===== config.mk =====
export PLATFORM = ihp-sg13g2
export DESIGN_NAME = uart_rx
export DESIGN_NICKNAME = d
export VERILOG_FILES = /design/src/rtl/uart_rx.sv
export SDC_FILE = /design/constraint.sdc
export NUM_CORES = 1
export LEC_CHECK = 0
export BUFFER_PORTS_ARGS = -buffer_cell sg13g2_buf_2
export CAP_MARGIN = 25
export CORE_AREA = 25 25 97 128
export CTS_BUF_LIST = sg13g2_buf_16
export DETAILED_ROUTE_END_ITERATION = 12
export DIE_AREA = 0 0 122 153
export SETUP_SLACK_MARGIN = 0.02
export SYNTH_ARGS = -nofsm -noshare
export SYNTH_HDL_FRONTEND = slang
export SYNTH_SLANG_ARGS = --single-unit

===== constraint.sdc =====
create_clock -name clk -period 2.6 [get_ports clk]
set_clock_uncertainty 0.15 [all_clocks]
set_input_delay 0.13 -clock clk [delete_from_list [all_inputs] [get_ports clk]]
set_output_delay 0.13 -clock clk [all_outputs]
set_load 0.02 [all_outputs]

===== src/rtl/uart_rx.sv =====
// uart_rx: oversampling UART receiver, DATA_BITS data bits LSB first, one stop bit.
// Define UART_RX_PARITY_EN to add an even-parity bit after the data and the O_rx_parity_err output.
module uart_rx #(
   parameter int OVERSAMPLE = 16,
   parameter int DATA_BITS  = 8
) (
   input  logic                 clk,
   input  logic                 rst,
   input  logic                 I_baudrate_rx_clk,
   input  logic                 I_rx_en,
   input  logic                 I_rx,
   output logic [DATA_BITS-1:0] O_rx_data,
   output logic                 O_rx_valid,
   output logic                 O_rx_frame_err,
`ifdef UART_RX_PARITY_EN
   output logic                 O_rx_parity_err,
`endif
   output logic                 O_rx_busy
);
   localparam int TW = $clog2(OVERSAMPLE);
   localparam logic [TW-1:0] HALF = TW'(OVERSAMPLE / 2 - 1);
   localparam logic [TW-1:0] FULL = TW'(OVERSAMPLE - 1);

   typedef enum logic [2:0] {
      IDLE,
      START,
      DATA,
`ifdef UART_RX_PARITY_EN
      PARITY,
`endif
      STOP,
      BREAK
   } state_t;

   state_t               state_q;
   logic                 rx_meta_q, rx_sync_q;
   logic [TW-1:0]        tick_cnt_q;
   logic [3:0]           bit_cnt_q;
   logic [DATA_BITS-1:0] shift_q, data_q;
   logic                 valid_q, ferr_q;
   logic                 full;
`ifdef UART_RX_PARITY_EN
   logic                 par_q, perr_q;
   assign O_rx_parity_err = perr_q;
`endif

   assign full           = tick_cnt_q == FULL;
   assign O_rx_data      = data_q;
   assign O_rx_valid     = valid_q;
   assign O_rx_frame_err = ferr_q;
   assign O_rx_busy      = state_q != IDLE;

   always_ff @(posedge clk) begin
      if (rst) begin
         state_q    <= IDLE;
         rx_meta_q  <= 1'b1;
         rx_sync_q  <= 1'b1;
         tick_cnt_q <= '0;
         bit_cnt_q  <= '0;
         shift_q    <= '0;
         data_q     <= '0;
         valid_q    <= 1'b0;
         ferr_q     <= 1'b0;
`ifdef UART_RX_PARITY_EN
         par_q      <= 1'b0;
         perr_q     <= 1'b0;
`endif
      end else begin
         rx_meta_q <= I_rx;
         rx_sync_q <= rx_meta_q;
         valid_q   <= 1'b0;
         ferr_q    <= 1'b0;
`ifdef UART_RX_PARITY_EN
         perr_q    <= 1'b0;
`endif
         // Disabling the receiver drops any frame in progress without touching the outputs
         if (state_q != IDLE && !I_rx_en) state_q <= IDLE;
         else if (I_baudrate_rx_clk) begin
            case (state_q)
               IDLE: if (I_rx_en && !rx_sync_q) begin
                  state_q    <= START;
                  tick_cnt_q <= '0;
               end
               START: if (tick_cnt_q == HALF) begin
                  state_q    <= rx_sync_q ? IDLE : DATA;
                  tick_cnt_q <= '0;
                  bit_cnt_q  <= '0;
               end else tick_cnt_q <= tick_cnt_q + 1'b1;
               DATA: begin
                  tick_cnt_q <= full ? '0 : tick_cnt_q + 1'b1;
                  if (full) begin
                     shift_q   <= {rx_sync_q, shift_q[DATA_BITS-1:1]};
                     bit_cnt_q <= bit_cnt_q + 1'b1;
`ifdef UART_RX_PARITY_EN
                     if (bit_cnt_q == 4'(DATA_BITS - 1)) state_q <= PARITY;
`else
                     if (bit_cnt_q == 4'(DATA_BITS - 1)) state_q <= STOP;
`endif
                  end
               end
`ifdef UART_RX_PARITY_EN
               PARITY: begin
                  tick_cnt_q <= full ? '0 : tick_cnt_q + 1'b1;
                  if (full) begin
                     par_q   <= rx_sync_q;
                     state_q <= STOP;
                  end
               end
`endif
               STOP: begin
                  tick_cnt_q <= full ? '0 : tick_cnt_q + 1'b1;
                  if (full) begin
                     data_q  <= shift_q;
                     state_q <= rx_sync_q ? IDLE : BREAK;
                     ferr_q  <= !rx_sync_q;
`ifdef UART_RX_PARITY_EN
                     valid_q <= rx_sync_q && (par_q == ^shift_q);
                     perr_q  <= rx_sync_q && (par_q != ^shift_q);
`else
                     valid_q <= rx_sync_q;
`endif
                  end
               end
               BREAK: if (rx_sync_q) state_q <= IDLE;
               default: state_q <= IDLE;
            endcase
         end
      end
   end
endmodule

Word level (Yosys, flattened, before mapping)
Index checks and enable logic that the tools add are counted.
{"block": "word_totals", "output_inout_bits": 11, "reg_bits": 31, "inputBits": 5, "wordCells": 60}
{"block": "op_classes", "n_bitwise": 4, "eq_ne": 13, "reduce_logical": 16, "muxes": 16, "addsub": 2}
{"cell": "$mux 3", "n": 7}
{"cell": "$mux 4", "n": 5}
{"cell": "$pmux 3 s5", "n": 1}
{"cell": "$ne 2x2->1 const B", "n": 6}
{"cell": "$pmux 4 s3", "n": 1}
{"cell": "$reduce_and 4->1", "n": 3}
{"cell": "$add 4x1->4 const B", "n": 2}
{"cell": "$eq 4x3->1 const B", "n": 2}
{"cell": "$pmux 4 s2", "n": 1}
{"cell": "$reduce_and 7->1", "n": 1}
{"cell": "$eq 3x2->1 const B", "n": 2}
{"cell": "$reduce_bool 3->1", "n": 2}
{"cell": "$reduce_and 5->1", "n": 1}
{"cell": "$reduce_or 5->1", "n": 1}
{"cell": "$eq 4x4->1 const B", "n": 1}
{"cell": "$not 1->1", "n": 4}
{"cell": "$reduce_or 2->1", "n": 2}
{"cell": "$eq 3x1->1 const B", "n": 1}
{"cell": "$eq 3x3->1 const B", "n": 1}
{"cell": "$logic_not 3->1", "n": 1}
{"cell": "$logic_and 1x1->1", "n": 2}
{"cell": "$logic_not 1->1", "n": 2}
{"cell": "$mux 2", "n": 1}
{"cell": "$reduce_bool 2->1", "n": 1}

Longest topological paths before layout
Gate-level depths: netlist of the first run.
{"block": "logic_depth", "word_depth": 4, "ltp_mapped": 8, "depth_no_buf": 6}

Worst setup path before layout of the first run
Ideal clock, no wire load.
{"block": "synth_timing", "path_kind": "register to register", "start": "register state_q[2]", "end": "register state_q[2]", "n_path_buf": 1, "slack_ns": 1.314, "path_stages_with_launch": 7, "t_arrival_ns": 1.009, "required_time_ns": 2.322, "period_less_slack_ns": 1.286, "setup_ns": 0.128, "path_cell_list": "dfrbpq_1 -> buf_8 -> nand3b_1 -> a21o_1 -> or4_1 -> nand2b_1 -> o21ai_1"}
{"block": "synth_via", "elab_chain_cells": 3, "elab_cells_between_ends": 16, "classes_between": "eq/ne: 10; mux: 1; reduce/logical: 5"}
{"element": "start, declared", "line_no": "35", "source": "state_t state_q;"}
{"element": "start signal, assigned", "line_no": "85", "source": "state_q <= rx_sync_q ? IDLE : DATA;"}
{"element": "start signal, assigned", "line_no": "114", "source": "state_q <= rx_sync_q ? IDLE : BREAK;"}
{"element": "$eq 3x2->1, or another cell as far along", "line_no": "79", "source": "case (state_q)"}
{"element": "$ne 2x2->1 (no source line) or $logic_and 1x1->1 (tied branches)"}
{"element": "$reduce_and 7->1 (no source line) or $reduce_or 2->1 (tied branches)"}
Parallel ways exist; a longest one is shown, timed or not.
A chain may end at the register's enable or synchronous reset.

Final worst setup path of the first run
{"block": "layout_timing", "start": "register state_q[1]", "end": "register bit_cnt_q[0]"}
{"block": "layout_via", "elab_chain_cells": 4, "elab_cells_between_ends": 10, "classes_between": "eq/ne: 4; mux: 1; bitwise: 1; reduce/logical: 4"}
{"element": "parallel branches: the longest is 4 deep, another holds $reduce_and 5->1"}
{"element": "end signal, assigned", "line_no": "93", "source": "bit_cnt_q <= bit_cnt_q + 1'b1;"}
{"element": "end, declared", "line_no": "38", "source": "logic [3:0] bit_cnt_q;"}
Parallel ways; which one is timed is not known.

==> results by group, run 1 <==
Worst setup path
  – Worst path max stage delay: 0.18 ns
  – Required time worst endpoint: approximately 2.5 ns
  – Slowest CP cell: dfrbpq_1
  – Critical-path maximum fanout: 7
  – CP Launch Type: flip-flop
  – Arrival @ worst endpoint: 1.32 ns
  – CP Capture Type: flip-flop
  – Crit path cell chain: buf_1, nor2b_1, and2_1, o21ai_1, nor2b_1, mux2_1, and2_1
  – Worst Setup Path Type: reg2reg

Placement
  – Placed insts: 218
  – Port bufs: 15
  – DPL Wire Length: roughly 3400 um
  – GP Congestion: 0.459

GRT
  – Total GRT Usage: 0.0401
  – Gr ovfl total: 0
  – Largest net degree at the start of global routing: 9
  – Initial antenna violation count: 0
  – Vias in the first global route: 1290
  – Global-route wire length before repair: 7900 um

Clock tree
  – CTS Buffer Depth: 2
  – Worst-path clk slew: 0.02 ns
  – CTS tree: built
  – Post-CTS repair timing setup buffer count: 0
  – # resized after CTS: 0
  – Root buffer cell: buf_16
  – Clock Sink Count: 31
  – Hold Buf Count CTS: 1
  – CTS Buf Count: 9
  – Clock Latency Late Sink: between 0.15 and 0.2 ns
  – CTS HTree Levels: 3

Timing
  – Final Hold Fails: 0
  – RSZ-0062 raised after global routing: false
  – Final setup vio count: 0
  – Max Slew Vio Count: 0
  – Peak Freq: 0.703 GHz
  – Pins over their fanout limit: 0
  – Sum Neg Setup Slack: 0 ns
  – Minimum clock period after layout: 1.42 ns
  – Period utilisation layout: 0.547
  – Slew headroom: 0.872
  – Worst slew pin tran: 0.320 ns

Floorplanning
  – Num tapcells: 0
  – Die Y: approximately 150 um
  – Die footprint: 0.0187 mm2
  – Initial Util: 0.398
  – Die extent in x: 122 um
  – # IOs: 16
  – Placeable core area: approximately 0.0070 mm2
  – Std-Cell Rows: 26

Drt
  – Drt drc: 0
  – Initial DRC count: 60
  – Detailed Routing Iterations Pass 1: 4
  – Post-DR wirelength/cell: 20.2 um
  – Via count: 1247
  – Antenna Nets Post-Route: 0
  – Avg Vias per Cell: 5.45
  – Total wire length: approximately 4600 um

Pwr
  – Total power: 0.00135 W
  – PwrDens: ~380 mW/mm2
  – Worst VDD drop: 2400 uV
  – LEAKAGE: 235 nW

Synthesis
  – Mean post-synth cell area: 16.3 um2
  – Yosys top cell area share: 0.542
  – Post-synth top area cell: dfrbpq_1
  – Post-synthesis cell area: between 0.002 and 0.003 mm2
  – Main synth FF type: dfrbpq_1
  – Synth Instances: roughly 170
  – Flops & latches, synth: 31
  – Yosys Warn Count: 1
  – Distinct cells, synth: 28
  – Synth top area cells: dfrbpq_1 (54%), nand2_1 (8.8%), a21oi_1 (7.5%)
  – Seq/Total Area, Yosys: 0.542

Cells and area
  – Fill cell count: 410
  – Diode count: 0
  – Most frequent cells in the layout: nand2_1 (34), dfrbpq_1 (31), tiehi (31), a21oi_1 (23), buf_2 (15)
  – Non-Filler Instances: 229
  – Proportion of layout cells with a drive suffix above 1: 0.131
  – Final Util: 0.508
  – Fin nets: 235
  – Area Overhead vs Synth: 27.5%
  – Commonest non-fill, non-tap cell in the layout: nand2_1

Hold path
  – Worst Hold Class: in2reg

Outcome
  – Status: complete, no violations

Job
  – Max_cap viols: 0
==> critical path, delay by kind of cell, from the launching register on <==
family / cells / cell delay, ns
and+or+nand+nor: 4 / 0.53
DFF: 1 / 0.18
buffers and inverters: 1 / 0.15
AOI/OAI and AO/OA: 1 / 0.15
muxes: 1 / 0.14
==> layer usage <==
metal   up-vias  global-route usage  routed length, um
Metal5        -                   0                  0
Metal4        0                   0                177
Metal3       24              0.0547               1790
Metal2      531               0.111               2670
Metal1      692                   -                  -
==> final timing paths <==
path         depth (start not counted)        from  slack, ns           end
max                                  7  state_q[1]       1.18  bit_cnt_q[0]
max reg2reg                          7  state_q[1]       1.18  bit_cnt_q[0]
min reg2reg                          1   rx_meta_q       0.13     rx_sync_q
min                                  3     I_rx_en       0.03    state_q[2]
==> sequential cells by signal (all words and copies together) (netlist names) <==
register	cells
O_rx_data	8
O_rx_frame_err	1
O_rx_valid	1
bit_cnt_q	4
rx_meta_q	1
rx_sync_q	1
shift_q	8
state_q	3
tick_cnt_q	4
==> power breakdown <==
group | internal (W) | switching, W
logic | 0.00000672 | 0.0000153
clock network | 0.000502 | 0.000174
registers | 0.000646 | 0.00000121
total | 0.00116 | 0.000191
==> stage by stage <==
step / hold WS, ns / worst slack (ns) / cell area [um2]
after detailed placement: 0.122 / 1.21 / 3140
after floorplan: 0.0848 / 1.31 / 3020
final: 0.0344 / 1.18 / 3570
after CTS: 0.0256 / 1.19 / 3570
after global placement: 0.119 / 1.22 / 3140
after global routing: 0.0291 / 1.05 / 3570
==> cell families (layout without fill, tap and decap cells) <==
group / count (synthesis) / count (layout) / synth area share
XOR/XNOR: 2 / 2 / 0.0104
AND/OR/NAND/NOR: 85 / 85 / 0.260
multiplexers: 1 / 1 / 0.00648
other: 1 / 31 / 0.00259
flip-flops: 31 / 31 / 0.542
AO/OA/AOI/OAI: 41 / 41 / 0.144
buffers and inverters: 11 / 38 / 0.0337
==> layout make-up <==
type / instances / area (um2) / area share
Timing Repair Buffer: 25 / 218 / 0.0610
Multi-Input combinational cell: 129 / 1180 / 0.330
Sequential cell: 31 / 1520 / 0.425
Clock inverter: 1 / 5.44 / 0.00152
Tie cell: 31 / 225 / 0.0630
Inverter: 3 / 16.3 / 0.00457
Clock buffer: 9 / 408 / 0.114
==> cell usage after synthesis, types with 3 or more instances <==
| cell | instances |
|---|---|
| dfrbpq_1 | 31 |
| and2_1 | 3 |
| a21oi_1 | 23 |
| nand3b_1 | 3 |
| a21o_1 | 7 |
| or2_1 | 4 |
| nor2_1 | 10 |
| buf_1 | 5 |
| nand3_1 | 3 |
| nand2_1 | 34 |
| nand2b_1 | 7 |
| inv_1 | 3 |
| nor3_1 | 10 |
| a22oi_1 | 4 |
| nor2_2 | 3 |
| o21ai_1 | 7 |
Power figures use the tool's default switching activity.
==> run 2: changes to the inputs <==
--- a/config.mk
+++ b/config.mk
@@ -5,12 +5,13 @@
 export SDC_FILE = /design/constraint.sdc
 export NUM_CORES = 1
 export LEC_CHECK = 0
+export ABC_AREA = 1
 export BUFFER_PORTS_ARGS = -buffer_cell sg13g2_buf_2
 export CAP_MARGIN = 25
-export CORE_AREA = 25 25 97 128
+export CORE_AREA = 25 25 98 130
 export CTS_BUF_LIST = sg13g2_buf_16
 export DETAILED_ROUTE_END_ITERATION = 12
-export DIE_AREA = 0 0 122 153
+export DIE_AREA = 0 0 123 155
 export SETUP_SLACK_MARGIN = 0.02
 export SYNTH_ARGS = -nofsm -noshare
 export SYNTH_HDL_FRONTEND = slang
==> constraint.sdc (replaced) <==
create_clock -name clk -period 1.4 [get_ports clk]
set_clock_uncertainty 0.15 [all_clocks]
set_input_delay 0.07 -clock clk [delete_from_list [all_inputs] [get_ports clk]]
set_output_delay 0.07 -clock clk [all_outputs]
set_load 0.02 [all_outputs]
==> results by group, run 2 <==
Worst setup path
  – CP Launch Type: flip-flop
  – Slowest CP cell: dfrbpq_1
  – Crit path buf inv count: 3
  – Crit path cell chain: nor2_2, nand2_2, a21oi_2, nand3_1, buf_4, buf_1, buf_1, nor3_2
  – Critical-path maximum fanout: 6
  – Worst Setup Path Type: reg2reg
  – CP top delay family: simple AND/OR/NAND/NOR gates
  – Most frequent CP cell: buf_1
  – Worst path max stage delay: around 0.19 ns
  – Arrival @ worst endpoint: between 1 and 1.5 ns
  – CP Capture Type: flip-flop
  – Required time worst endpoint: 1.27 ns

Placement
  – GP Congestion: approximately 0.46
  – Placed insts: 238
  – Port bufs: 15
  – DPL Wire Length: about 3400 um
  – Pre-CTS WS: roughly 0.085 ns

Cells and area
  – Most frequent cells in the layout: a21oi_1 (33), dfrbpq_1 (31), tiehi (31), inv_1 (28), nand2_1 (18)
  – Proportion of layout cells with a drive suffix above 1: 0.185
  – Fin nets: 260
  – Fill cell count: 457
  – Diode count: 0
  – Area Overhead vs Synth: 28.8%
  – Final Util: 0.502
  – Commonest non-fill, non-tap cell in the layout: a21oi_1
  – Non-Filler Instances: 254

Pwr
  – PwrDens: 723 mW/mm2
  – Worst VDD drop: ~8000 uV
  – LEAKAGE: around 250 nW
  – Total power: 0.00268 W

Timing
  – Peak Freq: 0.805 GHz
  – Setup ws final: 0.157 ns
  – Pins over their fanout limit: 0
  – Sum Neg Setup Slack: 0 ns
  – Minimum clock period after layout: approximately 1.2 ns
  – Period utilisation layout: 0.888
  – Final setup vio count: 0
  – RSZ-0062 raised after global routing: false
  – Worst slew pin tran: 0.269 ns
  – Max Slew Vio Count: 0
  – Final Hold Fails: 0
  – Slew headroom: 0.893

Synthesis
  – Synth Instances: about 190
  – Post-synthesis cell area: 0.00288 mm2
  – Most frequent cell after synthesis: a21oi_1
  – Seq/Total Area, Yosys: 0.527
  – Distinct cells, synth: 22
  – Yosys top cell area share: 0.527
  – Mean post-synth cell area: 15.4 um2
  – Yosys Warn Count: 1
  – Post-synth top area cell: dfrbpq_1
  – Synth top area cells: dfrbpq_1 (53%), a21oi_1 (10%), o21ai_1 (5.4%)
  – Main synth FF type: dfrbpq_1
  – Flops & latches, synth: 31
  – Post-synth top cells: a21oi_1 (33), dfrbpq_1 (31), inv_1 (27)

Floorplanning
  – # IOs: 16
  – Die footprint: between 0.015 and 0.02 mm2
  – Placeable core area: ~0.0074 mm2
  – Die extent in x: ~120 um
  – Die Y: roughly 160 um
  – Num tapcells: 0
  – Std-Cell Rows: 27
  – Initial Util: 0.390

GRT
  – Largest net degree at the start of global routing: 9
  – Gr ovfl total: 0
  – Total GRT Usage: 0.0365
  – Initial antenna violation count: 0
  – Vias in the first global route: 1329
  – Global-route wire length before repair: 7540 um

Drt
  – Via count: 1282
  – Metal3 WL post-DR: 1840 um
  – Total wire length: 4510 um
  – Avg Vias per Cell: slightly above 5
  – Uppermost layer routed: Metal4
  – Initial DRC count: 35
  – Post-DR wirelength/cell: about 18 um
  – Drt drc: 0
  – Detailed Routing Iterations Pass 1: 4
  – Antenna Nets Post-Route: 0
  – WL Metal4: about 24 um
  – Metal2 wire length: 2640 um

Outcome
  – Status: complete, no violations

Clock tree
  – CTS Buffer Depth: 2
  – CTS HTree Levels: 3
  – CTS tree: built
  – CTS Buf Count: 9
  – Root buffer cell: buf_16
  – Clock Sink Count: 31
  – Clock Latency Late Sink: about 0.16 ns
  – Worst-path clk slew: about 0.020 ns

Hold path
  – Worst Hold Class: in2reg

Job
  – Max_cap viols: 0
run 2: cell count changes after synthesis, moves of 4 or more:
| cell | change |
|---|---|
| inv_2 | +4 |
| o21ai_1 | +10 |
| a21o_1 | -7 |
| or2_1 | -4 |
| inv_1 | +24 |
| a22oi_1 | -4 |
| nand2_1 | -16 |
| nand3_1 | +6 |
| nand2_2 | +5 |
| a21oi_1 | +10 |
| nor3_1 | -4 |
run 2: power by group:
part,total [W],switching [W],internal [W]
Sequential,0.00124,0.0000121,0.00122
Combinational,0.000195,0.000128,0.0000670
Clock,0.00125,0.000318,0.000933
run 2: layout make-up:
type	count	area, um2	share of cell area
timing repair buffer	33	301	0.0812
inverter	32	187	0.0504
sequential	31	1520	0.409
multi-input combinational	117	1070	0.287
clock inverter	1	5.44	0.00147
tie	31	225	0.0606
clock buffer	9	408	0.110
run 2: worst min-delay path, delay by kind of cell:
family	cells	cell delay, ns
compound gates	1	0.11
buf+inv	2	0.13
simple gates	2	0.08
run 2: timing repair:
item	4_1_cts	5_1_grt
resized for setup	0	1
setup buffers	0	4
hold endpoints to repair	4	0
hold buffers	2	0
setup endpoints to repair	0	12
run 2: cells by family after synthesis:
logic type,Yosys count,synth area share
XOR/XNOR,1,0.00504
other,1,0.00252
AND/OR/NAND/NOR,65,0.202
buffers and inverters,38,0.101
flip-flops,31,0.527
AO/OA/AOI/OAI,51,0.162
run 2: metal layers:
| layer | global-route usage | vias to the layer above |
|---|---|---|
| Metal1 | - | 730 |
| Metal3 | 0.0561 | 8 |
| Metal5 | 0 | - |
| Metal4 | 0 | 0 |
| Metal2 | 0.0947 | 544 |
run 2: metrics by stage:
| stage | hold WS, ns | area (um2) |
|---|---|---|
| after floorplan | 0.0168 | 3100 |
| after global placement | 0.0792 | 3230 |
| after detailed placement | 0.0916 | 3230 |
| after CTS | 0.101 | 3670 |
| after global routing | 0.129 | 3710 |
| final | 0.105 | 3710 |
run 2: worst paths after layout:
| path | start | end | slack [ns] | depth (start not counted) |
|---|---|---|---|---|
| worst max-delay path | state_q[1] | O_rx_valid | 0.16 | 8 |
| worst min-delay path | I_rx_en | state_q[2] | 0.10 | 5 |
| worst max register to register | state_q[1] | O_rx_valid | 0.16 | 8 |
| worst min register to register | rx_meta_q | rx_sync_q | 0.12 | 1 |
